### config.mk
export PLATFORM = ihp-sg13g2
export DESIGN_NAME = adc_serial_rx_mc
export DESIGN_NICKNAME = d
export VERILOG_FILES = /design/src/rtl/adc_serial_rx_mc.sv
export SDC_FILE = /design/constraint.sdc
export NUM_CORES = 1
export LEC_CHECK = 0
export ABC_AREA = 1
export ABC_CLOCK_PERIOD_IN_PS = 3800
export BUFFER_PORTS_ARGS = -buffer_cell sg13g2_buf_2
export CAP_MARGIN = 5
export CORE_UTILIZATION = 49
export CTS_CLUSTER_DIAMETER = 50
export DETAILED_ROUTE_END_ITERATION = 10
export PLACE_DENSITY = 0.73
export SLEW_MARGIN = 0
export SYNTH_ARGS = -nofsm -noshare
export SYNTH_HDL_FRONTEND = slang
export SYNTH_SLANG_ARGS = --single-unit
### constraint.sdc
create_clock -name clk_adc -period 3.8 [get_ports clk_adc]
set_clock_uncertainty 0.2 [all_clocks]
set_input_delay 0.76 -clock clk_adc [delete_from_list [all_inputs] [get_ports clk_adc]]
set_output_delay 0.76 -clock clk_adc [all_outputs]
set_load 0.1 [all_outputs]
### src/rtl/adc_serial_rx_mc.sv
// Multi-channel MSB-first serial ADC frame receiver: shared CS, parallel capture, valid/ready output.
// Optional macro ADC_LEAD_CHECK_EN enables the sticky leading-bit error flag on err_o.
module adc_serial_rx_mc #(
  parameter int CHANNELS   = 2,
  parameter int FRAME_BITS = 16,
  parameter int DATA_BITS  = 12,
  parameter int GAP_CYCLES = 2
) (
  input  logic                                     clk_adc,
  input  logic                                     rst_adc,
  input  logic                                     start_i,
  input  logic                                     cont_i,
  input  logic [CHANNELS-1:0]                      data_i,
  input  logic                                     ready_i,
  input  logic                                     clr_i,
  output logic                                     cs_o,
  output logic [CHANNELS*DATA_BITS-1:0]            data_o,
  output logic [CHANNELS*(FRAME_BITS-DATA_BITS)-1:0] lead_o,
  output logic                                     valid_o,
  output logic                                     overrun_o,
  output logic                                     err_o,
  output logic                                     busy_o
);

  localparam int LEAD_BITS = FRAME_BITS - DATA_BITS;
  localparam int CW = $clog2(FRAME_BITS);
  localparam int GW = (GAP_CYCLES > 1) ? $clog2(GAP_CYCLES) : 1;
  localparam logic [CW-1:0] LAST_BIT = CW'(FRAME_BITS - 1);
  localparam logic [GW-1:0] LAST_GAP = GW'(GAP_CYCLES - 1);

  typedef enum logic [1:0] {
    ST_IDLE  = 2'd0,
    ST_SHIFT = 2'd1,
    ST_GAP   = 2'd2
  } state_t;

  state_t                                r_state;
  state_t                                w_state_nxt;
  logic [CW-1:0]                         r_bit_cnt;
  logic [GW-1:0]                         r_gap_cnt;
  logic [CHANNELS-1:0][FRAME_BITS-2:0]   r_shift;
  logic [CHANNELS-1:0][FRAME_BITS-1:0]   w_frame;
  logic [CHANNELS*DATA_BITS-1:0]         w_data_nxt;
  logic [CHANNELS*LEAD_BITS-1:0]         w_lead_nxt;
  logic                                  r_cs;
  logic                                  r_valid;
  logic                                  r_ovr;
  logic [CHANNELS*DATA_BITS-1:0]         r_data;
  logic [CHANNELS*LEAD_BITS-1:0]         r_lead;
  logic                                  w_done;
  logic                                  w_gap_end;
  logic                                  w_ovr_set;

  assign w_done    = (r_state == ST_SHIFT) && (r_bit_cnt == LAST_BIT);
  assign w_gap_end = (r_state == ST_GAP) && (r_gap_cnt == LAST_GAP);
  assign w_ovr_set = w_done && r_valid && !ready_i;

  // State register
  always_ff @(posedge clk_adc or posedge rst_adc) begin
    if (rst_adc) begin
      r_state <= ST_IDLE;
    end else begin
      r_state <= w_state_nxt;
    end
  end

  // Next-state logic
  always_comb begin
    w_state_nxt = r_state;
    case (r_state)
      ST_IDLE:  w_state_nxt = (start_i || cont_i) ? ST_SHIFT : ST_IDLE;
      ST_SHIFT: w_state_nxt = w_done ? ST_GAP : ST_SHIFT;
      ST_GAP:   w_state_nxt = w_gap_end ? ST_IDLE : ST_GAP;
      default:  w_state_nxt = ST_IDLE;
    endcase
  end

  // Complete frame as it would look after this edge's shift, split into sample and lead fields
  always_comb begin
    w_frame    = '0;
    w_data_nxt = '0;
    w_lead_nxt = '0;
    for (int c = 0; c < CHANNELS; c++) begin
      w_frame[c] = {r_shift[c], data_i[c]};
      w_data_nxt[c*DATA_BITS +: DATA_BITS] = w_frame[c][DATA_BITS-1:0];
      w_lead_nxt[c*LEAD_BITS +: LEAD_BITS] = w_frame[c][FRAME_BITS-1:DATA_BITS];
    end
  end

  // Shift registers, bit/gap counters and chip-select
  always_ff @(posedge clk_adc or posedge rst_adc) begin
    if (rst_adc) begin
      r_shift   <= '0;
      r_bit_cnt <= '0;
      r_gap_cnt <= '0;
      r_cs      <= 1'b1;
    end else begin
      // CS follows the state being entered, so it is low exactly while in SHIFT
      r_cs <= (w_state_nxt != ST_SHIFT);
      case (r_state)
        ST_IDLE: begin
          r_bit_cnt <= '0;
          r_gap_cnt <= '0;
        end
        ST_SHIFT: begin
          for (int c = 0; c < CHANNELS; c++) begin
            r_shift[c] <= w_frame[c][FRAME_BITS-2:0];
          end
          r_bit_cnt <= w_done ? '0 : r_bit_cnt + CW'(1);
          r_gap_cnt <= '0;
        end
        ST_GAP: begin
          r_gap_cnt <= r_gap_cnt + GW'(1);
        end
        default: begin
          r_bit_cnt <= '0;
          r_gap_cnt <= '0;
        end
      endcase
    end
  end

  // Output sample registers, handshake and sticky overrun
  always_ff @(posedge clk_adc or posedge rst_adc) begin
    if (rst_adc) begin
      r_data  <= '0;
      r_lead  <= '0;
      r_valid <= 1'b0;
      r_ovr   <= 1'b0;
    end else begin
      if (w_done) begin
        r_data  <= w_data_nxt;
        r_lead  <= w_lead_nxt;
        r_valid <= 1'b1;
      end else if (ready_i) begin
        r_valid <= 1'b0;
      end else begin
        r_valid <= r_valid;
      end
      if (w_ovr_set) begin
        r_ovr <= 1'b1;
      end else if (clr_i) begin
        r_ovr <= 1'b0;
      end else begin
        r_ovr <= r_ovr;
      end
    end
  end

`ifdef ADC_LEAD_CHECK_EN
  logic r_err;

  // Sticky error when any channel's leading bits are non-zero at frame completion
  always_ff @(posedge clk_adc or posedge rst_adc) begin
    if (rst_adc) begin
      r_err <= 1'b0;
    end else if (w_done && (|w_lead_nxt)) begin
      r_err <= 1'b1;
    end else if (clr_i) begin
      r_err <= 1'b0;
    end else begin
      r_err <= r_err;
    end
  end

  assign err_o = r_err;
`else
  assign err_o = 1'b0;
`endif

  assign cs_o      = r_cs;
  assign data_o    = r_data;
  assign lead_o    = r_lead;
  assign valid_o   = r_valid;
  assign overrun_o = r_ovr;
  assign busy_o    = (r_state != ST_IDLE);

endmodule

---- Yosys cells after proc, flatten, opt, wreduce, memory -nomap -nowiden ----
Cells that the tools add are included.
word-level totals
  register bits ........................... 72
  bits in latches ......................... 0
  RAM bits ................................ 0
  ROM bits ................................ 0
  input bits .............................. 8
  output and inout bits ................... 37
  word-level logic and storage cells ...... 37
  memories kept ........................... 0
cells by class
  add/subtract/negate cells ............... 2
  multipliers ............................. 0
  divide/modulo/power cells ............... 0
  order comparisons ....................... 0
  equal/unequal tests ..................... 4
  shift operators ......................... 0
  mux-type cells .......................... 11
  bitwise logic cells ..................... 0
  reduce and logical (&&, ||, !) cells .... 10
operators with widths
  cell                 number
  $pmux 4 s2           1
  $mux 1               6
  $pmux 2 s3           1
  $reduce_bool 2->1    3
  $add 4x1->4 const B  1
  $eq 4x4->1 const B   1
  $logic_and 1x1->1    4
  $mux 2               2
  $mux 4               1
  $eq 2x1->1 const B   1
  $eq 2x2->1 const B   1
  $logic_not 2->1      1
  $ne 2x1->1 const B   1
  $add 1x1->1 const B  1
  $logic_not 1->1      1
  $logic_or 1x1->1     1

---- Longest topological paths before layout ----
Gate-level depths: netlist of run 1.
  word-level depth ........................ 5
  gate-level depth with buffers ........... 7
  gate-level depth less buffers ........... 5

---- Worst setup path after synthesis of run 1 ----
No wires, ideal clock.
  path type ............................... flip-flop to output port
  from .................................... reg r_state[1]
  to ...................................... out busy_o
  arrival time ............................ 0.531 ns
  path slack .............................. 2.309 ns
  stages on the path, launching flop included .. 3
  buffers on the path ..................... 0
  cells stage by stage .................... dfrbpq_1 nor2_1 inv_1
between the ends
  longest elaborated chain between the ends .. 1
ends and longest elaborated chain
  what                    RTL line  RTL
  from (decl)             37        state_t r_state;
  from (signal assigned)  63        r_state <= w_state_nxt;
  $reduce_bool 2->1       176       assign busy_o = (r_state != ST_IDLE);
  to (decl)               22        output logic busy_o
No other way between the ends.

==> results of run 1 <==
## worst max-delay path by stage
stage / slack [ns] / depth (start not counted) / from / end
after global routing: 1.90 / 6 / rst_adc / lead_o[7]
final: 1.98 / 6 / rst_adc / lead_o[7]
after CTS: 1.96 / 3 / r_state[0] / busy_o
after detailed placement: 1.62 / 6 / rst_adc / lead_o[7]
after global placement: 1.66 / 6 / rst_adc / lead_o[6]
after floorplan: 1.38 / 1 / rst_adc / cs_o
## critical path: stages
cell   delay, ns
buf_2       0.06
inv_1       0.13
buf_1       0.19
buf_1       0.23
buf_1       0.21
buf_1       0.20
## per-stage QoR
step | std cells | util
4_1_cts | 347 | 0.5829
3_3_place_gp | 322 | 0.5419
3_5_place_dp | 322 | 0.5419
2_1_floorplan | 264 | -
5_1_grt | 347 | 0.5829
6_report | 347 | 0.5829
## kinds of logic (layout without fill, tap and decap cells)
family                 after synthesis  in the layout  synth area share
and+or+nand+nor                    126            126            0.1853
DFF                                 72             72            0.6561
buffers and inverters               29            112           0.05602
muxes                               24             24           0.08100
AOI/OAI and AO/OA                   12             12           0.02025
other                                1              1          0.001350
## registers in the layout, summed over array words and instances (netlist names)
signal     count
r_shift       30
data_o        24
lead_o         8
r_bit_cnt      4
r_state        2
cs_o           1
overrun_o      1
r_gap_cnt      1
valid_o        1
## cell usage in the layout (no fill, tap or decap)
master     n
a21oi_1    4
buf_1     31
buf_2     43
buf_4      1
buf_8     16
dfrbpq_1  72
inv_1     21
mux2_1    24
nand2_1   75
nand2b_1   3
nand3_1   37
nor2_1     8
nor2_2     2
nor2b_1    1
o21ai_1    8
tielo      1
## cells in the mapped netlist
library cell	n	area share
nor2b_1	1	0.0017
inv_1	13	0.013
nand2b_1	3	0.0051
mux2_1	24	0.081
buf_2	4	0.0067
buf_8	3	0.013
a21oi_1	4	0.0067
nand3_1	37	0.062
nand2_1	75	0.10
buf_4	8	0.022
tielo	1	0.0013
nor2_2	2	0.0040
o21ai_1	8	0.013
nor2_1	8	0.011
buf_1	1	0.0013
dfrbpq_1	72	0.66
## routing by layer
metal | vias up | part of all wire | GRT usage
Metal5 | - | 0 | 0
Metal4 | 0 | 0.0038 | 0
Metal3 | 6 | 0.44 | 0.09526
Metal2 | 822 | 0.56 | 0.1435
Metal1 | 1083 | - | -
## power by group
| part | switching, mW | total (mW) | internal (mW) |
|---|---|---|---|
| Combinational | 0.862 | 1.17 | 0.311 |
| Clock | 0.199 | 0.522 | 0.323 |
| Sequential | 0.137 | 1.66 | 1.53 |
## final cells by class
cell class | instances | share of cell area
Sequential cell | 72 | 0.5693
Multi-Input combinational cell | 162 | 0.2486
Timing Repair Buffer | 74 | 0.09927
Clock buffer | 17 | 0.06325
Inverter | 13 | 0.01142
Clock inverter | 8 | 0.007028
Tie cell | 1 | 0.001171
==> results by group, run 1 <==
Status
  • Status: finished with violations
  • Violated checks: max-fanout violations

Power
  • Worst VDD drop: 5.822 mV
  • P_leak: 317.0 nW
  • P per Cell Area: 541.9 mW/mm^2
  • Total power: 3.358 mW

Die
  • Initial Util: 0.5057
  • Core area: 0.01063 mm^2
  • Die span in y: approximately 140 um
  • Die Wd: around 140 um
  • Die Area: 0.01953 mm^2
  • Row count: 27
  • N_taps: 0
  • I/O pins: 45

Timing
  • Final Setup Violations: 0
  • Final TNS setup: 0 ns
  • Slew @ Worst Pin: 0.2222 ns
  • Hold Vio Cnt, Final: 0
  • WHS: 0.04754 ns
  • Max frequency: 550.1 MHz
  • Max_slew headroom: 0.9114
  • Setup ws final: 1.982 ns
  • Max-fanout violation count: 1
  • Minimum clock period: approximately 1.8 ns
  • Unrepaired setup endpoints after global routing: no
  • Slew Viols, Final: 0
  • Final worst-path cycle share: 0.4784

Synth
  • Synth unique cells: 16
  • Syn nets: about 270
  • Synthesized area: between 0.005 and 0.006 mm^2
  • Syn avg cell area: 20.36 um^2
  • Yosys reg bits: 72
  • Cells after Synth: between 200 and 300
  • Post-synthesis sequential area ratio: 0.6561
  • Ys Warns: 1

Drt
  • Metal4 routed WL: 29 um
  • Via/cell ratio: roughly 5.5
  • Post-Route WL: 7.663 mm
  • Routed wire length per instance: 22.08 um
  • Vias post-DR: between 1,500 and 2,000
  • Post-route DRC violation count: 0
  • DRT antenna net count: 0
  • Metal3 routed WL: 3.370 mm
  • Metal2 wire length: 4.262 mm
  • Pre-Repair DR Iteration Count: 4
  • Initial DRC count: 71

Job
  • Max Cap Viol: 0

Global routing
  • Global route overflow: 0
  • Vias in the first global route: about 2,000
  • First-pass GRT wire length: roughly 12 mm
  • Initial antenna violation count: 0
  • Total track usage: 0.05826
  • Largest net degree at the start of global routing: 17

Cells and area
  • Final instance area: roughly 0.0062 mm^2
  • Share of cells above drive strength 1: 0.1787
  • Register area: 0.003527 mm^2
  • Area delta synth->final: 15.25%
  • Multi-input gate area: roughly 0.0015 mm^2
  • N_diodes: 0
  • Post-layout nets: 349
  • Filler cells: 553

Clock network
  • # Post-CTS Setup Buffers: 0
  • CTS H-tree depth: 4
  • Clk Latency, worst-skew pair: 0.33 ns
  • Post-CTS sizing: 0
  • Root buf cell: buf_4
  • Num CTS Buffers: 17
  • CTS tree: done
  • CTS sink count: 72
  • CTS max path bufs: 2
  • Hold_buf cts: 0
  • Worst-path clk slew: about 0.03 ns

Worst hold path
  • Critical hold path startpoint: r_gap_cnt
  • Hold depth: 1
  • Worst Hold Class: register to register
  • Hold Path End: r_gap_cnt

Critical path
  • Critical Path AT: 1.79 ns
  • Worst-path fanout max: 8
  • Worst R2R Path Depth: 7
  • RR Endpoint: r_shift[19]
  • Data required time at the worst endpoint: 3.77 ns
  • R2r startpoint: r_state[0]
  • CP startpoint kind: input port
  • Crit end category: async pin
  • Crit path kind: input port to async pin
  • R2r setup slk: 2.19 ns

Place
  • Port bufs: 43
  • Place WS: roughly 1.6 ns
  • Routability cong.: 0.4644
  • DP HPWL: 5.709 mm
  • Placed cell areas: between 0.005 and 0.006 mm^2
No activity file was read; power rests on OpenSTA's default activity.
==> inputs of run 2 (changes only) <==
--- a/config.mk
+++ b/config.mk
@@ -6,7 +6,7 @@
 export NUM_CORES = 1
 export LEC_CHECK = 0
 export ABC_AREA = 1
-export ABC_CLOCK_PERIOD_IN_PS = 3800
+export ABC_CLOCK_PERIOD_IN_PS = 1700
 export BUFFER_PORTS_ARGS = -buffer_cell sg13g2_buf_2
 export CAP_MARGIN = 5
 export CORE_UTILIZATION = 49
==> constraint.sdc (replaced) <==
create_clock -name clk_adc -period 1.7 [get_ports clk_adc]
set_clock_uncertainty 0.2 [all_clocks]
set_input_delay 0.34 -clock clk_adc [delete_from_list [all_inputs] [get_ports clk_adc]]
set_output_delay 0.34 -clock clk_adc [all_outputs]
set_load 0.1 [all_outputs]
==> run 2 against run 1 <==
Net effect: the flow still finishes with violations (max-fanout violations); combinational power rose by 130%; first-iteration DRC count grew 31%; clock power up 130%; cell count up 2.6%; hold slack lost 0.018 ns; via count is 5.4% higher; sequential power rose by 120%; die area is the same; non-clock buffer count increased by 9; register-to-register slack lost 1.8 ns; sequential share of layout area shrank 1.0 points; cell area grew 1.9%; critical endpoint is now busy_o; largest power group unchanged; highest routed layer unchanged.
==> results by group, run 2 (synthesized netlist as in run 1, its figures left out) <==
Power
  • P per Cell Area: 1198 mW/mm^2 (was 541.9 mW/mm^2)
  • Clock share of power: 0.156 (about the same)
  • Worst VDD drop: 9.677 mV (was 5.822 mV)
  • Reg power frac: 0.492 (was 0.495)
  • Pint: 4.843 mW (was 2.159 mW)
  • Switch share: 0.3596 (was 0.3569)
  • P_sw: 2.720 mW (was 1.199 mW)
  • Portion of total power attributed to combinational logic: 0.352 (was 0.349)
  • P_leak: 311.8 nW (was 317.0 nW)
  • Total power: 7.563 mW (was 3.358 mW)

Timing
  • Max frequency: slightly above 700 MHz
  • Slew Viols, Final: 0 (unchanged)
  • Final worst-path cycle share: 0.8199
  • Minimum clock period: 1.394 ns
  • Slew @ Worst Pin: 0.3163 ns (was 0.2222 ns)
  • Unrepaired setup endpoints after global routing: no (unchanged)
  • Hold Vio Cnt, Final: 0 (unchanged)
  • Final Setup Violations: 0 (unchanged)
  • Final TNS setup: 0 ns (unchanged)
  • Max-fanout violation count: 1 (unchanged)
  • Max_slew headroom: 0.8739 (was 0.9114)

Drt
  • Pre-Repair DR Iteration Count: 3 (was 4)
  • DRT antenna net count: 0 (unchanged)
  • Routed wire length per instance: 23.16 um (was 22.08 um)
  • Post-Route WL: 8.244 mm (was 7.663 mm)
  • Vias post-DR: 2,015 (was 1,911)
  • Metal4 routed WL: 34 um (was 29 um)
  • Via/cell ratio: 5.660 (was 5.507)
  • Metal2 wire length: 4.651 mm (was 4.262 mm)
  • Post-route DRC violation count: 0 (unchanged)
  • Initial DRC count: 93 (was 71)
  • Metal3 routed WL: 3.558 mm (was 3.370 mm)

Critical path
  • Crit path max-delay cell type: dfrbpq_1 (was buf_1)
  • Data required time at the worst endpoint: 1.16 ns (was 3.77 ns)
  • Worst-path fanout max: 3 (was 8)
  • CP startpoint kind: register (was input port)
  • Max incr delay on CP: 0.19 ns (was 0.23 ns)
  • Crit end category: output port (was async pin)
  • Critical path, cell by cell: nor2_1, inv_1, buf_2 (was buf_2, inv_1, buf_1, buf_1, buf_1, buf_1)
  • Family with the most delay on the worst path: buffers and inverters (unchanged)
  • Worst R2R Path Depth: 6 (was 7)
  • Critical Path AT: 0.85 ns (was 1.79 ns)
  • R2r setup slk: 0.35 ns (was 2.19 ns)
  • R2r startpoint: r_bit_cnt[0] (was r_state[0])
  • Crit path kind: register to output port (was input port to async pin)
  • CP Depth: 3 (was 6)
  • Critical path buffers and inverters: 2 (was 6)
  • RR Endpoint: data_o[4] (was r_shift[19])

Die
  • I/O pins: 45 (unchanged)
  • Die Wd: 139.7 um (unchanged)
  • Die span in y: 139.7 um (unchanged)
  • Row count: 27 (unchanged)
  • Core area: 0.01063 mm^2 (unchanged)
  • Die Area: 0.01953 mm^2 (unchanged)
  • Initial Util: 0.5057 (unchanged)
  • N_taps: 0 (unchanged)

Place
  • Post-placement cell count: 327 (was 322)
  • Routability cong.: 0.4822 (was 0.4644)
  • DP HPWL: 6.047 mm (was 5.709 mm)
  • Placed cell areas: 0.005812 mm^2 (was 0.005761 mm^2)
  • Port bufs: 43 (unchanged)

Worst hold path
  • Hold depth: 3 (was 1)
  • Worst Hold Class: input port to register (was register to register)
  • Critical hold path startpoint: cont_i (was r_gap_cnt)
  • Hold Path End: r_state[0] (was r_gap_cnt)

Cells and area
  • Share of cells above drive strength 1: 0.1966 (was 0.1787)
  • Max FFs per register: 30 (unchanged)
  • Filler cells: 549 (was 553)
  • Final Util: 0.5938 (was 0.5829)
  • Register area: 0.003527 mm^2 (unchanged)
  • Most common cell after layout, fill and taps aside: nand2_1 (unchanged)
  • Post-Layout Cell Count: 356 (was 347)
  • N_diodes: 0 (unchanged)
  • Final instance area: 0.006312 mm^2 (was 0.006196 mm^2)
  • Largest Register: r_shift (unchanged)
  • Most frequent cells in the layout: nand2_1 (75), dfrbpq_1 (72), buf_2 (50) (was nand2_1 (75), dfrbpq_1 (72), buf_2 (43))
  • Post-layout nets: 358 (was 349)
  • Area delta synth->final: 17.41% (was 15.25%)
  • Multi-input gate area: 0.001540 mm^2 (unchanged)

Clock network
  • Worst-path clk slew: 0.03 ns (about the same)
  • Hold_buf cts: 3 (was 0)
  • CTS tree: done (unchanged)
  • Num CTS Buffers: 17 (unchanged)
  • CTS H-tree depth: 4 (unchanged)
  • Clk Latency, worst-skew pair: 0.34 ns (was 0.33 ns)
  • CTS sink count: 72 (unchanged)
  • Root buf cell: buf_4 (unchanged)
  • CTS max path bufs: 2 (unchanged)
  • # Post-CTS Setup Buffers: 0 (unchanged)
  • Post-CTS sizing: 0 (unchanged)

Status
  • Status: finished with violations (unchanged)
  • Violated checks: max-fanout violations (unchanged)

Global routing
  • Vias in the first global route: 2,183 (was 2,039)
  • Largest net degree at the start of global routing: 17 (unchanged)
  • Total track usage: 0.06339 (was 0.05826)
  • Initial antenna violation count: 0 (unchanged)
  • Global route overflow: 0 (unchanged)
  • First-pass GRT wire length: 13.79 mm (was 12.43 mm)

Job
  • Max Cap Viol: 0 (unchanged)
[run 2: cell types whose count changed in the layout (fill, tap and decap cells not counted), sizes merged]
cell,previous run,this run
buf,91,96
dlygate4sd3,0,4
[run 2: power groups by stage]
stage	clock, mW	sequential [mW]	combinational [mW]
after floorplan	0	4.97	0.922
after global placement	0	3.73	2.64
after detailed placement	0	3.75	2.67
after CTS	1.20	3.73	2.69
after global routing	1.28	3.80	2.84
final	1.18	3.72	2.66
[run 2: tightest hold or removal path, cell delays in order]
cell and delay, ns:
buf_2 0.05, o21ai_1 0.06, o21ai_1 0.05
[run 2: layout make-up]
class | count | area share
inverters | 13 | 0.01150
flip-flops and latches | 72 | 0.5588
clock inverters | 8 | 0.006899
multi-input cells | 162 | 0.2440
repair buffers | 83 | 0.1156
tie cells | 1 | 0.001150
clock buffers | 17 | 0.06209
[run 2: per-stage QoR]
step	setup slack [ns]	hold WS (ns)
2_1_floorplan	0.3271	0.02641
3_3_place_gp	0.3945	0.03782
3_5_place_dp	0.3406	0.03796
4_1_cts	0.2952	0.007871
5_1_grt	0.2224	0.01842
6_report	0.3061	0.02989
[run 2: worst max-delay path by stage]
stage / end / from / slack (ns)
after global placement: data_o[6] / r_bit_cnt[0] / 0.39
final: busy_o / r_state[0] / 0.31
after detailed placement: data_o[20] / r_bit_cnt[0] / 0.34
after CTS: busy_o / r_state[0] / 0.30
after floorplan: cs_o / rst_adc / 0.33
after global routing: data_o[4] / r_bit_cnt[0] / 0.22
[run 2: layer usage]
metal,part of all wire,track usage,up-vias
Metal5,0,0,-
Metal3,0.43,0.09707,8
Metal2,0.56,0.1648,905
Metal1,-,-,1102
Metal4,0.0041,0,0
==> inputs of run 3 (changes only) <==
--- a/config.mk
+++ b/config.mk
@@ -6,7 +6,7 @@
 export NUM_CORES = 1
 export LEC_CHECK = 0
 export ABC_AREA = 1
-export ABC_CLOCK_PERIOD_IN_PS = 1700
+export ABC_CLOCK_PERIOD_IN_PS = 1400
 export BUFFER_PORTS_ARGS = -buffer_cell sg13g2_buf_2
 export CAP_MARGIN = 5
 export CORE_UTILIZATION = 49
==> constraint.sdc (replaced) <==
create_clock -name clk_adc -period 1.4 [get_ports clk_adc]
set_clock_uncertainty 0.2 [all_clocks]
set_input_delay 0.28 -clock clk_adc [delete_from_list [all_inputs] [get_ports clk_adc]]
set_output_delay 0.28 -clock clk_adc [all_outputs]
set_load 0.1 [all_outputs]
==> run 3 against run 2 <==
Net effect: the flow still finishes with violations (max-fanout violations); register-to-register slack got worse by 0.24 ns; largest power group unchanged; critical endpoint unchanged; first-iteration DRC count is 20% lower; via count up 1.8%; power up 22%; worst setup slack got worse by 0.22 ns; highest routed layer unchanged; wire length fell by 1.4%; global-route usage shrank 0.088 points; cell count is 1.7% higher; hold slack improved by 0.024 ns.
==> results by group, run 3 (synthesized netlist as in run 1, its figures left out) <==
Status
  • Status: finished with violations (unchanged)
  • Violated checks: max-fanout violations (unchanged)

Timing
  • Max frequency: 762.7 MHz
  • Slew @ Worst Pin: 0.2196 ns (was 0.3163 ns)
  • Hold Vio Cnt, Final: 0 (unchanged)
  • Setup ws final: 0.08882 ns (was 0.3061 ns)
  • Final worst-path cycle share: 0.9366
  • Unrepaired setup endpoints after global routing: no (unchanged)
  • Final TNS setup: 0 ns (unchanged)
  • Minimum clock period: 1.311 ns
  • Final Setup Violations: 0 (unchanged)
  • Slew Viols, Final: 0 (unchanged)
  • Max-fanout violation count: 1 (unchanged)
  • WHS: 0.05385 ns (was 0.02989 ns)
  • Max_slew headroom: 0.9124 (was 0.8739)

Drt
  • Pre-Repair DR Iteration Count: 4 (was 3)
  • Initial DRC count: 74 (was 93)
  • Post-route DRC violation count: 0 (unchanged)
  • DRT antenna net count: 0 (unchanged)
  • Post-Route WL: 8.129 mm (was 8.244 mm)
  • Via/cell ratio: 5.669 (was 5.660)
  • Routed wire length per instance: 22.46 um (was 23.16 um)
  • Vias post-DR: 2,052 (was 2,015)

Die
  • N_taps: 0 (unchanged)
  • Die span in y: 139.7 um (unchanged)
  • Initial Util: 0.5057 (unchanged)
  • Die Area: 0.01953 mm^2 (unchanged)
  • Die Wd: 139.7 um (unchanged)
  • I/O pins: 45 (unchanged)
  • Core area: 0.01063 mm^2 (unchanged)
  • Row count: 27 (unchanged)

Job
  • Max Cap Viol: 0 (unchanged)

Power
  • Reg power frac: 0.490 (was 0.492)
  • P_leak: 311.5 nW (was 311.8 nW)
  • Clock share of power: 0.154 (was 0.156)
  • Pint: 5.918 mW (was 4.843 mW)
  • Worst VDD drop: 11.43 mV (was 9.677 mV)
  • P per Cell Area: 1437 mW/mm^2 (was 1198 mW/mm^2)
  • Portion of total power attributed to combinational logic: 0.356 (was 0.352)
  • P_sw: 3.291 mW (was 2.720 mW)
  • Switch share: 0.3574 (was 0.3596)

Global routing
  • Gr busiest metal: Metal2 (unchanged)
  • Total track usage: 0.06251 (was 0.06339)
  • Vias in the first global route: 2,117 (was 2,183)
  • Initial antenna violation count: 0 (unchanged)
  • Global Route Metal3 Usage: 0.09400 (was 0.09707)
  • Global Route Metal4 Usage: 0 (unchanged)
  • Largest net degree at the start of global routing: 17 (unchanged)
  • Global Route Metal2 Usage: 0.1648 (unchanged)
  • Global route overflow: 0 (unchanged)
  • First-pass GRT wire length: 13.40 mm (was 13.79 mm)

Critical path
  • Crit end category: output port (unchanged)
  • Worst-path fanout max: 3 (unchanged)
  • Family with the most delay on the worst path: buffers and inverters (unchanged)
  • Crit path max-delay cell type: dfrbpq_1 (unchanged)
  • Critical path buffers and inverters: 2 (unchanged)
  • Crit path kind: register to output port (unchanged)
  • Critical path, cell by cell: nor2_1, inv_1, buf_4 (was nor2_1, inv_1, buf_2)
  • Max incr delay on CP: 0.19 ns (about the same)
  • CP startpoint kind: register (unchanged)
  • Critical Path AT: 0.83 ns (was 0.85 ns)
  • Data required time at the worst endpoint: 0.92 ns (was 1.16 ns)

Cells and area
  • N_diodes: 0 (unchanged)
  • Largest Register: r_shift (unchanged)
  • Post-Layout Cell Count: 362 (was 356)
  • Max FFs per register: 30 (unchanged)
  • Post-layout nets: 364 (was 358)
  • Most frequent cells in the layout: nand2_1 (75), dfrbpq_1 (72), buf_2 (52) (was nand2_1 (75), dfrbpq_1 (72), buf_2 (50))
  • Area delta synth->final: 19.24% (was 17.41%)
  • Share of cells above drive strength 1: 0.2044 (was 0.1966)
  • Final instance area: 0.006410 mm^2 (was 0.006312 mm^2)
  • Most common cell after layout, fill and taps aside: nand2_1 (unchanged)
  • Filler cells: 525 (was 549)

Clock network
  • CTS tree: done (unchanged)
  • Num CTS Buffers: 17 (unchanged)
  • Root buf cell: buf_4 (unchanged)
  • CTS sink count: 72 (unchanged)
  • CTS H-tree depth: 4 (unchanged)
  • Clk Latency, worst-skew pair: 0.33 ns (was 0.34 ns)
  • Worst-path clk slew: 0.03 ns (about the same)
  • CTS max path bufs: 2 (unchanged)

Place
  • Port bufs: 43 (unchanged)
  • Placed cell areas: 0.005855 mm^2 (was 0.005812 mm^2)
  • Place WS: 0.1177 ns (was 0.3406 ns)
  • Routability cong.: 0.4797 (was 0.4822)
  • Post-placement cell count: 330 (was 327)
  • DP HPWL: 5.946 mm (was 6.047 mm)

Worst hold path
  • Worst Hold Class: register to register (was input port to register)
==> run 3: cell types whose count changed in the layout (fill, tap and decap cells not counted) <==
cell,previous run,this run
buf_1,29,28
buf_2,50,52
buf_4,1,2
buf_8,16,17
dlygate4sd3_1,4,7
==> run 3: cell type report <==
| class | count | area [um^2] | share of cell area |
|---|---|---|---|
| timing repair buffer | 89 | 827.4 | 0.1291 |
| clock buffer | 17 | 391.9 | 0.06114 |
| multi-input combinational | 162 | 1540 | 0.2403 |
| tie | 1 | 7.258 | 0.001132 |
| clock inverter | 8 | 43.55 | 0.006793 |
| inverter | 13 | 72.58 | 0.01132 |
| sequential | 72 | 3527 | 0.5502 |
==> run 3: routing by layer <==
layer   vias to the layer above  wire length, um
Metal1                     1105                -
Metal2                      929             4467
Metal3                       18             3579
Metal4                        0               83
Metal5                        -                0
==> run 3: repair_timing <==
action | in CTS | in global routing
hold buffers | 7 | 0
endpoints found under the hold margin | 9 | 0
setup buffers | 0 | 0
endpoints found under the setup margin | 0 | 1
gates resized for setup | 0 | 1
==> run 3: path summary, 6_finish.rpt <==
kind | slack (ns) | cells past startpoint | from | to
max in group asynchronous | 0.27 | 5 | rst_adc | data_o[18]
min | 0.05 | 1 | r_gap_cnt | r_gap_cnt
min in group asynchronous | 0.34 | 3 | rst_adc | r_shift[6]
max reg2reg | 0.11 | 7 | r_bit_cnt[0] | data_o[18]
max | 0.09 | 3 | r_state[1] | busy_o
min reg2reg | 0.05 | 1 | r_gap_cnt | r_gap_cnt
==> run 3: power by group through the flow <==
| stage | Clock, mW | Sequential [mW] | Combinational [mW] |
|---|---|---|---|
| after detailed placement | 0 | 4.54 | 3.27 |
| after global placement | 0 | 4.52 | 3.23 |
| after floorplan | 0 | 6.03 | 1.12 |
| after CTS | 1.45 | 4.52 | 3.31 |
| after global routing | 1.55 | 4.61 | 3.46 |
| final | 1.42 | 4.51 | 3.28 |
==> run 3: worst reg2reg max path, stage by stage, from the launching register on <==
cell      delay [ns]
dfrbpq_1        0.22
nand2_1         0.11
nor2_1          0.11
nand3_1         0.13
buf_2           0.13
buf_1           0.16
nand2_1         0.06
nand2_1         0.05
==> run 3: stage by stage <==
step,total power [mW],util
finish,9.209,0.6030
global route,9.625,0.6030
CTS,9.285,0.6025
detailed placement,7.815,0.5508
global placement,7.752,0.5508
floorplan,7.151,-
